--- src/rtl/solver_sequencer.sv ---
// solver_sequencer: escape-time solver controller.
// Walks the limb-serial datapath through an optional abs(z) pass (Burning Ship mode),
// the multiply-accumulate partial sweep, a pipeline flush and a divergence check, then
// holds the result on a valid/ready handshake until the consumer accepts it.
// Optional feature: define SOLVER_SEQ_CYCLE_CNT_EN to add a saturating cycle_count output.
module solver_sequencer #(
  parameter int LIMB_INDEX_BITS = 6,
  parameter int ITER_BITS       = 16,
  parameter int FLUSH_WAIT      = 4
) (
  input  logic                       clock,
  input  logic                       reset_n,
  input  logic                       wr_en,
  input  logic                       wr_num_limbs_en,
  input  logic [LIMB_INDEX_BITS-1:0] num_limbs_data,
  input  logic                       wr_iter_lim_en,
  input  logic [ITER_BITS-1:0]       iter_lim_data,
  input  logic                       mode_abs,
  input  logic                       start,
  output logic                       busy,
  output logic                       c_wr_en,
  output logic [1:0]                 op_sel,
  output logic [LIMB_INDEX_BITS-1:0] limb_ind,
  output logic [LIMB_INDEX_BITS-1:0] zre_ind,
  output logic [LIMB_INDEX_BITS-1:0] zim_ind,
  output logic                       flip,
  output logic                       diag,
  output logic [1:0]                 zre_acc_sel,
  output logic [1:0]                 zim_acc_sel,
  output logic                       im_neg,
  output logic                       z_wr_en,
  input  logic                       zre_sign,
  input  logic                       zim_sign,
  input  logic                       diverged,
  output logic                       result_valid,
  input  logic                       result_ready,
  output logic [ITER_BITS-1:0]       iteration_count,
  output logic                       escaped
`ifdef SOLVER_SEQ_CYCLE_CNT_EN
  ,
  output logic [31:0]                cycle_count
`endif
);

  localparam int FlushCntBits = (FLUSH_WAIT < 1) ? 1 : $clog2(FLUSH_WAIT + 1);

  typedef enum logic [2:0] {
    IDLE, ABS, ABS_FLUSH, ITER, ITER_FLUSH, CHECK, DONE
  } state_e;

  state_e                     state_q;
  logic [LIMB_INDEX_BITS-1:0] numLimbs_q;
  logic [ITER_BITS-1:0]       iterLim_q;
  logic                       modeAbs_q;
  logic                       reSign_q;
  logic                       imSign_q;
  logic [ITER_BITS-1:0]       count_q;
  logic                       escaped_q;
  logic [LIMB_INDEX_BITS-1:0] limb_q;
  logic [LIMB_INDEX_BITS-1:0] part_q;
  logic                       flip_q;
  logic [FlushCntBits-1:0]    flushCnt_q;

  logic [LIMB_INDEX_BITS-1:0] numLimbs_d;
  logic [LIMB_INDEX_BITS-1:0] topLimb;
  logic [LIMB_INDEX_BITS-1:0] iterRe;
  logic [LIMB_INDEX_BITS-1:0] iterIm;
  logic                       inAbs;
  logic                       inIter;
  logic                       absTop;

  // A zero limb count would leave nothing to walk, so it is stored as a single limb.
  assign numLimbs_d = (num_limbs_data == '0) ? LIMB_INDEX_BITS'(1) : num_limbs_data;
  assign topLimb    = numLimbs_q - LIMB_INDEX_BITS'(1);

  // Main sequencer: config capture in IDLE, limb/partial walk, flush timing and the check decision.
  always_ff @(posedge clock or negedge reset_n) begin
    if (!reset_n) begin
      state_q    <= IDLE;
      numLimbs_q <= LIMB_INDEX_BITS'(1);
      iterLim_q  <= '0;
      modeAbs_q  <= 1'b0;
      reSign_q   <= 1'b0;
      imSign_q   <= 1'b0;
      count_q    <= '0;
      escaped_q  <= 1'b0;
      limb_q     <= '0;
      part_q     <= '0;
      flip_q     <= 1'b0;
      flushCnt_q <= '0;
    end else begin
      case (state_q)
        IDLE: begin
          if (wr_num_limbs_en) numLimbs_q <= numLimbs_d;
          if (wr_iter_lim_en)  iterLim_q  <= iter_lim_data;
          if (start) begin
            count_q   <= '0;
            escaped_q <= 1'b0;
            reSign_q  <= 1'b0;
            imSign_q  <= 1'b0;
            modeAbs_q <= mode_abs;
            limb_q    <= topLimb;
            part_q    <= '0;
            flip_q    <= 1'b0;
            state_q   <= mode_abs ? ABS : ITER;
          end
        end
        ABS: begin
          if (limb_q == '0) begin
            flushCnt_q <= '0;
            state_q    <= ABS_FLUSH;
          end else begin
            limb_q <= limb_q - LIMB_INDEX_BITS'(1);
          end
        end
        ABS_FLUSH: begin
          if (flushCnt_q == FlushCntBits'(FLUSH_WAIT)) begin
            limb_q  <= topLimb;
            part_q  <= '0;
            flip_q  <= 1'b0;
            state_q <= ITER;
          end else begin
            flushCnt_q <= flushCnt_q + FlushCntBits'(1);
          end
        end
        ITER: begin
          if (!flip_q) begin
            flip_q <= 1'b1;
          end else begin
            flip_q <= 1'b0;
            if (part_q == (limb_q >> 1)) begin
              part_q <= '0;
              if (limb_q == '0) begin
                flushCnt_q <= '0;
                state_q    <= ITER_FLUSH;
              end else begin
                limb_q <= limb_q - LIMB_INDEX_BITS'(1);
              end
            end else begin
              part_q <= part_q + LIMB_INDEX_BITS'(1);
            end
          end
        end
        ITER_FLUSH: begin
          if (flushCnt_q == FlushCntBits'(FLUSH_WAIT)) begin
            state_q <= CHECK;
          end else begin
            flushCnt_q <= flushCnt_q + FlushCntBits'(1);
          end
        end
        CHECK: begin
          reSign_q <= zre_sign;
          imSign_q <= zim_sign;
          if (diverged) begin
            escaped_q <= 1'b1;
            state_q   <= DONE;
          end else if (count_q == iterLim_q) begin
            escaped_q <= 1'b0;
            state_q   <= DONE;
          end else begin
            count_q <= count_q + ITER_BITS'(1);
            limb_q  <= topLimb;
            part_q  <= '0;
            flip_q  <= 1'b0;
            state_q <= modeAbs_q ? ABS : ITER;
          end
        end
        DONE: begin
          if (result_ready) state_q <= IDLE;
        end
        default: state_q <= IDLE;
      endcase
    end
  end

  assign inAbs  = (state_q == ABS);
  assign inIter = (state_q == ITER);
  assign absTop = (limb_q == topLimb);
  assign iterRe = flip_q ? part_q : limb_q - part_q;
  assign iterIm = flip_q ? limb_q - part_q : part_q;

  assign busy            = (state_q != IDLE);
  assign c_wr_en         = (state_q == IDLE) & wr_en;
  assign op_sel          = inAbs ? 2'd2 : (inIter ? 2'd1 : 2'd0);
  assign limb_ind        = (inAbs | inIter) ? limb_q : '0;
  assign zre_ind         = inAbs ? limb_q : (inIter ? iterRe : '0);
  assign zim_ind         = inAbs ? limb_q : (inIter ? iterIm : '0);
  assign flip            = inIter & flip_q;
  assign diag            = inIter & (iterRe == iterIm);
  assign zre_acc_sel     = (inAbs & reSign_q) ? (absTop ? 2'd1 : 2'd2) : 2'd0;
  assign zim_acc_sel     = (inAbs & imSign_q) ? (absTop ? 2'd1 : 2'd2) : 2'd0;
  assign im_neg          = inIter & (reSign_q ^ imSign_q);
  assign z_wr_en         = inAbs | inIter;
  assign result_valid    = (state_q == DONE);
  assign iteration_count = count_q;
  assign escaped         = escaped_q;

`ifdef SOLVER_SEQ_CYCLE_CNT_EN
  logic [31:0] cycleCnt_q;
  logic [31:0] cycleCnt_d;

  // Next cycle count: cleared by an accepted start, advances in every working state, saturates.
  always_comb begin
    cycleCnt_d = cycleCnt_q;
    if (state_q == IDLE) begin
      if (start) cycleCnt_d = '0;
    end else if ((state_q != DONE) && (cycleCnt_q != 32'hFFFF_FFFF)) begin
      cycleCnt_d = cycleCnt_q + 32'd1;
    end
  end

  // Cycle counter register.
  always_ff @(posedge clock or negedge reset_n) begin
    if (!reset_n) cycleCnt_q <= '0;
    else          cycleCnt_q <= cycleCnt_d;
  end

  assign cycle_count = cycleCnt_q;
`else
  // No cycle counter in this build; sequencing is unchanged.
`endif

endmodule

--- config.mk ---
export PLATFORM = asap7
export DESIGN_NAME = solver_sequencer
export DESIGN_NICKNAME = d
export VERILOG_FILES = /design/src/rtl/solver_sequencer.sv
export SDC_FILE = /design/constraint.sdc
export NUM_CORES = 1
export LEC_CHECK = 0
export ABC_AREA = 1
export BUFFER_PORTS_ARGS = -buffer_cell BUFx2_ASAP7_75t_R
export CAP_MARGIN = 20
export CORE_UTILIZATION = 35
export CORNER = BC
export DETAILED_ROUTE_END_ITERATION = 8
export GPL_TIMING_DRIVEN = 0
export HOLD_SLACK_MARGIN = 5.0
export SLEW_MARGIN = 20
export SYNTH_ARGS = -nofsm -noshare
export SYNTH_HDL_FRONTEND = slang
export SYNTH_SLANG_ARGS = --single-unit
--- constraint.sdc ---
# times in ps, capacitances in fF
create_clock -name clock -period 270 [get_ports clock]
set_clock_uncertainty 15 [all_clocks]
set_input_delay 13.5 -clock clock [delete_from_list [all_inputs] [get_ports clock]]
set_output_delay 13.5 -clock clock [all_outputs]
set_load 1 [all_outputs]
=== After elaboration in Yosys (flattened, before gate mapping) ===
Cells that the tools add are included.

* Add/subtract/negate cells: 6
* Equal/unequal tests: 23
* Mux-type cells: 61
* Bitwise logic cells: 8
* Reduce and logical (&&, ||, !) cells: 20

{| class="wikitable"
|+ Operator list
! kind !! number
|-
| $mux 6 || 21
|-
| $mux 16 || 3
|-
| $mux 3 || 14
|-
| $pmux 16 s2 || 1
|-
| $pmux 6 s5 || 1
|-
| $pmux 6 s4 || 1
|-
| $pmux 3 s7 || 1
|-
| $add 16x1->16 const B || 1
|-
| $eq 16x16->1 || 1
|-
| $ne 2x2->1 const B || 7
|-
| $eq 3x3->1 const B || 4
|-
| $eq 6x6->1 || 2
|-
| $logic_not 6->1 || 2
|-
| $mux 2 || 6
|-
| $sub 6x1->6 const B || 2
|-
| $pmux 3 s3 || 1
|-
| $mux 1 || 8
|-
| $ne 2x1->1 const B || 4
|-
| $reduce_and 2->1 || 4
|-
| $reduce_and 4->1 || 2
|-
| $reduce_and 8->1 || 1
|-
| $reduce_and 7->1 || 1
|-
| $add 6x1->6 const B || 1
|-
| $and 1x1->1 || 6
|-
| 19 further kinds || 23
|}

* Bits in registers: 61
* Input port bits: 33
* Word-level logic and storage cells: 130

=== Depth between registers and ports, before layout ===
Gate-level depths: netlist of the first run.

* Depth in word-level cells: 5
* Gate-level depth with buffers: 11
* Depth with buffers taken out: 10

=== Least setup slack after synthesis of the first run ===
No wires, ideal clock.

* Path type: register to output
* Start point: register limb_q[0]
* End point: output port zim_ind[4]
* Arrival: 205.7 ps
* Required time: 241.5 ps
* Slack: 35.8 ps
* Cell stages (with the launch flop): 9
* Buffers on the path: 0
* Path through: DFFASRHQNx1 > INVx1 > NOR2x1 > FAx1 > NAND2x1 > AOI22x1 > XOR2x2 > OAI21x1 > AO21x1

* Word-level cells in the longest chain between the ends: 4

{| class="wikitable"
|+ RTL lines
! item !! line !! source
|-
| start: declaration || 59 || <nowiki>logic [LIMB_INDEX_BITS-1:0] limb_q;</nowiki>
|-
| start signal: assignment || 102 || <nowiki>limb_q <= topLimb;</nowiki>
|-
| start signal: assignment || 113 || <nowiki>limb_q <= limb_q - LIMB_INDEX_BITS'(1);</nowiki>
|-
| start signal: assignment || 118 || <nowiki>limb_q <= topLimb;</nowiki>
|-
| $sub 6x6->6 || 180 || <nowiki>assign iterIm = flip_q ? limb_q - part_q : part_q;</nowiki>
|-
| $mux 6 || 180 ||
|-
| $mux 6 (2 in series) || 187 || <nowiki>assign zim_ind = inAbs ? limb_q : (inIter ? iterIm : '0);</nowiki>
|-
| end: declaration || 25 || <nowiki>output logic [LIMB_INDEX_BITS-1:0] zim_ind,</nowiki>
|}

No other way between the ends.

=== Worst setup path in the final report of the first run ===
Ends and elaborated chain as after synthesis.

==> results of run 1 <==
-- critical path: stages, from the launching register on --
cell	delay, ps
DFFASRHQNx1	49
INVx2	13
NOR2x2	10
FAx1	28
NAND2x1	12
AOI22x1	15
XOR2x2	30
OAI21x1	7
AO21x1	17
BUFx3	13
-- final timing paths --
check	from	slack, ps	cells past startpoint	endpoint
max	limb_q[0]	-3	9	zim_ind[4]
min	reset_n	1	2	limb_q[3]
max reg2reg	state_q[2]	10	8	iterLim_q[14]
min reg2reg	flushCnt_q[2]	29	1	flushCnt_q[2]
max in group asynchronous	reset_n	172	2	numLimbs_q[0]
min in group clock	wr_iter_lim_en	7	6	iterLim_q[1]
-- metrics by stage --
stage                     hold slack (ps)  instance area (sq um)
after floorplan                     -27.3                   78.2
after global placement               14.4                   87.2
after detailed placement             14.5                   87.2
after CTS                            5.71                   98.8
after global routing                 7.79                    100
final                                1.20                    100
-- layout make-up --
type,instances,area share [%]
flip-flops and latches,61,23.1
inverters,62,3.03
well taps,108,3.14
clock buffers,12,1.50
clock inverters,4,0.349
tie cells,61,2.66
plain buffers,29,3.00
repair buffers,217,16.3
multi-input cells,423,46.9
-- placed cells by master (no fill, tap or decap), drive strengths merged, types with 2 or more instances in the layout --
master | synthesis | final
NOR2 | 60 | 60
AO221 | 6 | 6
AOI21 | 20 | 20
BUF | 29 | 258
NAND2 | 97 | 97
XOR2 | 40 | 40
AO22 | 3 | 3
AND4 | 4 | 4
INV | 62 | 66
NAND3 | 12 | 12
XNOR2 | 27 | 27
AOI211 | 2 | 2
AOI22 | 3 | 3
OAI21 | 42 | 42
TIEHI | 1 | 61
NOR3 | 3 | 3
AND2 | 13 | 13
OA21 | 30 | 30
DFFASRHQN | 61 | 61
AND3 | 29 | 29
AO21 | 26 | 26
-- report_power, final --
part,switching (W),leakage (nW),total [W],internal [W]
Combinational,0.0000271,61.4,0.0000572,0.0000300
Sequential,0,7.05,0.000239,0.000239
Clock,0.000140,1.48,0.000286,0.000146
-- what timing repair did --
action,in CTS,in global routing
hold endpoints to repair,79,0
gates resized for setup,16,15
setup buffers,13,12
endpoints found under the setup margin,17,18
hold buffers,112,0
pin swaps,9,12
-- state kept, by name (all words and copies together), names as in the netlist, 3 cells and up --
register         flops
part_q               6
limb_q               6
iteration_count     16
iterLim_q           16
state_q              3
flushCnt_q           3
numLimbs_q           6
-- kinds of logic (layout without fill, tap and decap cells) --
family          after synthesis  count (layout)
simple gates                221             221
compound gates              133             133
buf+inv                      91             324
xor+xnor                     67              67
flops                        61              61
fa+ha+maj                     2               2
other cells                   1              61
-- per-layer routing --
layer	GRT usage, %	part of all wire (%)	up-vias	routed length, um
M2	16.2	37	3235	632
M6	0	0	0	0
M4	2.62	7.9	44	135
M3	16.5	53	304	907
M5	1.40	2.2	0	38
M7	0	0	-	0
M1	-	-	2359	-
==> out/qor.txt, run 1 <==
status -> finished with violations
violated checks -> setup timing
Final Setup Violations -> 7
drt wl/cell -> 1.75 um
area share of the largest cell type after synthesis -> 30.6%
initial DRC count -> 97
Slew @ Worst Pin -> 223 ps
Num CTS Buffers -> 9
Final GP Congestion -> 0.586
minimum clock period -> 273 ps
Simple-Gate Fraction of Synth Area -> 27.7%
area of the multi-input gates -> 47.0 sq um
synth unique cells -> 38
Syn Area/Cell -> 0.131 sq um
synthesized instance count -> 576
gr usage total -> 7.60%
CTS clk-pin slew, worst paths -> 17 ps
chip width -> 16.7 um
final hold violations -> 0
residual DRC count -> 0
Adder-Cell Fraction of Synth Area -> 0.444%
vias per cell -> 6.08
Max Cap Violations -> 0
post-route ant nets -> 0
CP Data Required Time -> 242 ps
Layout fillers -> 1078
Power Density -> 5810 nW/um^2
drt pass-1 iters -> 4
crit path DAT -> 244 ps
num rows -> 54
pre-CTS WS -> 3.17 ps
post-placement cell count -> 824
setup ws final -> -2.99 ps
Core Box Area -> 213 sq um
synth cell count leaders -> 93 x NAND2x1, 61 x DFFASRHQNx1, 59 x NOR2x1
Reg area -> 23.1 sq um
Setup Crit Path Kind -> reg2out
Detailed Place HPWL -> 1270 um
largest fanout on the critical path -> 3
Total Power -> 0.000582 W
count leader, synth -> NAND2x1
largest net degree at the start of global routing -> 62
synth top area cells -> DFFASRHQNx1 31%, NAND2x1 11%, XOR2x2 7.6%, NOR2x1 6.8%, OAI21x1 6.5%
Die ar. -> 279 sq um
unrepaired setup endpoints after global routing -> true
initial core utilization -> 35.4%
CTS Buffer Depth -> 2
Final #Nets -> 898
Util after Layout -> 46.9%
Crit. End Element -> output port
H-tree Lvls -> 3
Leak -> 70.0 nW
final setup TNS -> -12.8 ps
vias in the first global route -> 5684
Rel. slew slack -> 30.3%
TritonCTS clock tree -> built
combinational family with the most area after synthesis -> simple AND/OR/NAND/NOR gates
Top FF cell, synth -> DFFASRHQNx1
sequential area share after synthesis -> 30.6%
Max Slew Vio Count -> 0
crit start category -> flip-flop
Mapped Area -> 75.6 sq um
synthesized flop and latch total -> 61
Area Overhead vs Synth -> 32.5%
CTS sink count -> 61
compound-gate portion of the synthesized area -> 19.5%
first-pass GRT wire length -> 2760 um
Die H -> 16.7 um
Non-Filler Instances -> 977
final WL -> 1710 um
post-synthesis xor/xnor area fraction -> 14.3%
fmax -> 3.66 GHz
port bufs -> 80
Clock Latency Late Sink -> 48 ps
maximum VDD drop -> 4.02 mV
asr flop ratio synth -> 100%
Ports -> 81
share of cells above drive strength 1 -> 45.2%
Clock Root Buffer -> BUFx4
period utilization -> 101%
grt ovf -> 0
antenna fix cells -> 0
Hold Crit Class -> in2async
yosys warns -> 1
area leader, netlist -> DFFASRHQNx1
via count -> 5942
Note: power is estimated with default switching activity, not from simulation.
==> run 2: changes to the inputs <==
--- a/config.mk
+++ b/config.mk
@@ -5,7 +5,6 @@
 export SDC_FILE = /design/constraint.sdc
 export NUM_CORES = 1
 export LEC_CHECK = 0
-export ABC_AREA = 1
 export BUFFER_PORTS_ARGS = -buffer_cell BUFx2_ASAP7_75t_R
 export CAP_MARGIN = 20
 export CORE_UTILIZATION = 35
==> out/qor.txt, run 2 <==
Power Density -> 34300 nW/um^2 (+490%)
port bufs -> 80 (unchanged)
WL M2 -> 585 um (-7.4%)
most common cell after layout, fill and taps aside -> BUFx2
Die H -> 15.4 um (-8.0%)
Final GP Congestion -> 0.578 (-1.3%)
initial core utilization -> 35.4% (about the same)
gr usage total -> 8.38% (+0.79 points)
CP Data Required Time -> 242 ps (about the same)
num rows -> 49 (-9.3%)
Clock Root Buffer -> BUFx4
Detailed Place HPWL -> 1090 um (-14%)
chip width -> 15.4 um (-8.0%)
count leader, synth -> DFFASRHQNx1
fmax -> 3.21 GHz (-12%)
post-route ant nets -> 0 (unchanged)
final hold violations -> 0 (unchanged)
Mapped Area -> 62.5 sq um (-17%)
residual DRC count -> 0 (unchanged)
CTS clk-pin slew, worst paths -> 16 ps (about the same)
Comb power frac -> 68.3% (+59 points)
status -> finished with violations
setup ws final -> -41.7 ps (-38.7 ps)
Ports -> 81 (unchanged)
commonest cells after routing, fill and taps aside -> 203 x BUFx2, 61 x DFFASRHQNx1, 61 x TIEHIx1
grt ovf -> 0 (unchanged)
Syn Area/Cell -> 0.135 sq um (+3.1%)
Top FF cell, synth -> DFFASRHQNx1
sequential area share after synthesis -> 37.0% (+6.4 points)
area leader, netlist -> DFFASRHQNx1
Crit. End Element -> output port
maximum VDD drop -> 6.62 mV (+65%)
Max Slew Vio Count -> 0 (unchanged)
Max Cap Violations -> 0 (unchanged)
largest net degree at the start of global routing -> 62 (unchanged)
period utilization -> 115% (+14 points)
Int Pwr -> 0.00186 W (+350%)
Core Box Area -> 176 sq um (-17%)
CTS sink count -> 61 (unchanged)
asr flop ratio synth -> 100% (unchanged)
area share of the largest cell type after synthesis -> 37.0% (+6.4 points)
final setup TNS -> -292 ps (-279 ps)
routed length on M3 -> 830 um (-8.5%)
Clock Latency Late Sink -> 48 ps (about the same)
NetSw -> 0.00117 W (+600%)
Final Setup Violations -> 13 (+6)
Hold Crit Class -> in2async
final WL -> 1610 um (-6.0%)
violated checks -> setup timing
synth top area cells -> DFFASRHQNx1 37%, XNOR2x2 9.2%, AO21x1 6.7%, AND3x1 4.9%, NOR2x1 4.6%
TritonCTS clock tree -> built
synth cell count leaders -> 61 x DFFASRHQNx1, 49 x INVx1, 48 x AO21x1
H-tree Lvls -> 3 (unchanged)
Total Power -> 0.00303 W (+420%)
share of total power in sequential cells -> 21.8% (-19 points)
Num CTS Buffers -> 9 (unchanged)
first-pass GRT wire length -> 2500 um (-9.4%)
Setup Crit Path Kind -> reg2out
drt pass-1 iters -> 4 (unchanged)
largest fanout on the critical path -> 3 (unchanged)
Final #Nets -> 798 (-11%)
minimum clock period -> 312 ps (+38.7 ps)
vias in the first global route -> 5282 (-7.1%)
vias per cell -> 6.45 (+6.1%)
synthesized flop and latch total -> 61 (unchanged)
Area Overhead vs Synth -> 41.3%
yosys warns -> 1 (unchanged)
share of cells above drive strength 1 -> 49.8% (+4.6 points)
Rel. slew slack -> 25.5% (-4.8 points)
antenna fix cells -> 0 (unchanged)
drt wl/cell -> 1.86 um (+5.9%)
Leak -> 50.7 nW (-28%)
synth unique cells -> 34 (-11%)
crit path DAT -> 283 ps (+39 ps)
M4 wire len -> 151 um (+12%)
initial DRC count -> 145 (+49%)
Sw Share -> 38.6% (+10 points)
via count -> 5593 (-5.9%)
unrepaired setup endpoints after global routing -> true
Die ar. -> 236 sq um (-15%)
Top Metal Used -> M5
crit start category -> flip-flop
synthesized instance count -> 462 (-20%)
Slew @ Worst Pin -> 238 ps (+15.5 ps)
clock power share -> 9.9% (-39 points)
CTS Buffer Depth -> 2 (unchanged)
## run 2: cell types whose count changed after synthesis, moves of 9 or more
cell / delta
OA21x2: -20
NOR2x1: -26
OR3x1: +16
XOR2x2: -30
OAI21x1: -31
NAND3x1: -10
BUFx3: -11
BUFx2: +23
XNOR2x2: +9
NAND2x1: -71
OR4x1: +9
AO21x1: +22
## run 2: repair_timing
action	CTS	global route
setup endpoints to repair	19	24
gates resized for setup	35	9
hold endpoints to repair	76	2
pin swaps	24	12
hold buffers	111	1
setup buffers	27	14
## run 2: worst max-delay path: stages (launching register included)
cell,delay (ps)
DFFASRHQNx1,48
BUFx6f,18
INVx4,6
AND2x4,14
FAx1,15
MAJx2,24
MAJx2,20
XNOR2x2,22
XNOR2x2,26
AO222x2,30
BUFx3,13
## run 2: worst paths after layout
check | slack (ps) | to | depth (start not counted) | start
max reg2reg | 4 | part_q[2] | 9 | iteration_count[0]
max in group asynchronous | 142 | numLimbs_q[0] | 3 | reset_n
min reg2reg | 30 | iteration_count[12] | 1 | iteration_count[12]
min in group clock | 9 | iterLim_q[3] | 6 | iter_lim_data[3]
min | 6 | part_q[5] | 3 | reset_n
max | -42 | zre_ind[4] | 10 | part_q[0]
## run 2: area by class of cell
cell class	count	area [sq um]
inverter	49	2.25
tie	61	2.67
multi-input combinational	318	35.2
tap	98	2.86
clock inverter	2	0.146
sequential	61	23.1
timing repair buffer	233	17.8
clock buffer	14	1.81
buffer	31	2.51
fill	880	88.1
## run 2: power groups by stage
stage	Combinational, W	Sequential (W)	Clock (W)
after floorplan	0.00142	0.000664	0
after global routing	0.00215	0.000670	0.000317
after global placement	0.00170	0.000682	0
final	0.00207	0.000659	0.000301
after detailed placement	0.00172	0.000683	0
after CTS	0.00202	0.000659	0.000304
## run 2: layer usage
metal	GRT usage, %	vias to the layer above
M6	0	0
M7	0	-
M4	2.33	48
M3	18.0	318
M5	2.23	0
M1	-	2145
M2	18.0	3082
## run 2: kinds of logic (layout without fill, tap and decap cells)
kind of cell    after synthesis  after routing  synth area share (%)
simple gates                157            157                  23.4
compound gates              113            113                  20.1
buf+inv                      82            329                  7.27
flops                        61             61                  37.0
xor+xnor                     43             43                  11.0
fa+ha+maj                     5              5                  1.17
other cells                   1             61                0.0699
## run 2: per-stage QoR
stage | std cells | area [sq um] | utilization [%] | setup WS, ps | hold WS (ps)
finish | 867 | 88.4 | 50.1 | -41.7 | 6.11
floorplan | 522 | 65.2 | - | -11.4 | -27.3
global route | 867 | 88.4 | 50.1 | -49.2 | 7.03
detailed placement | 700 | 73.9 | 41.9 | -30.2 | 13.4
CTS | 854 | 87.2 | 49.4 | -40.6 | 6.12
global placement | 700 | 73.9 | 41.9 | -29.4 | 13.3
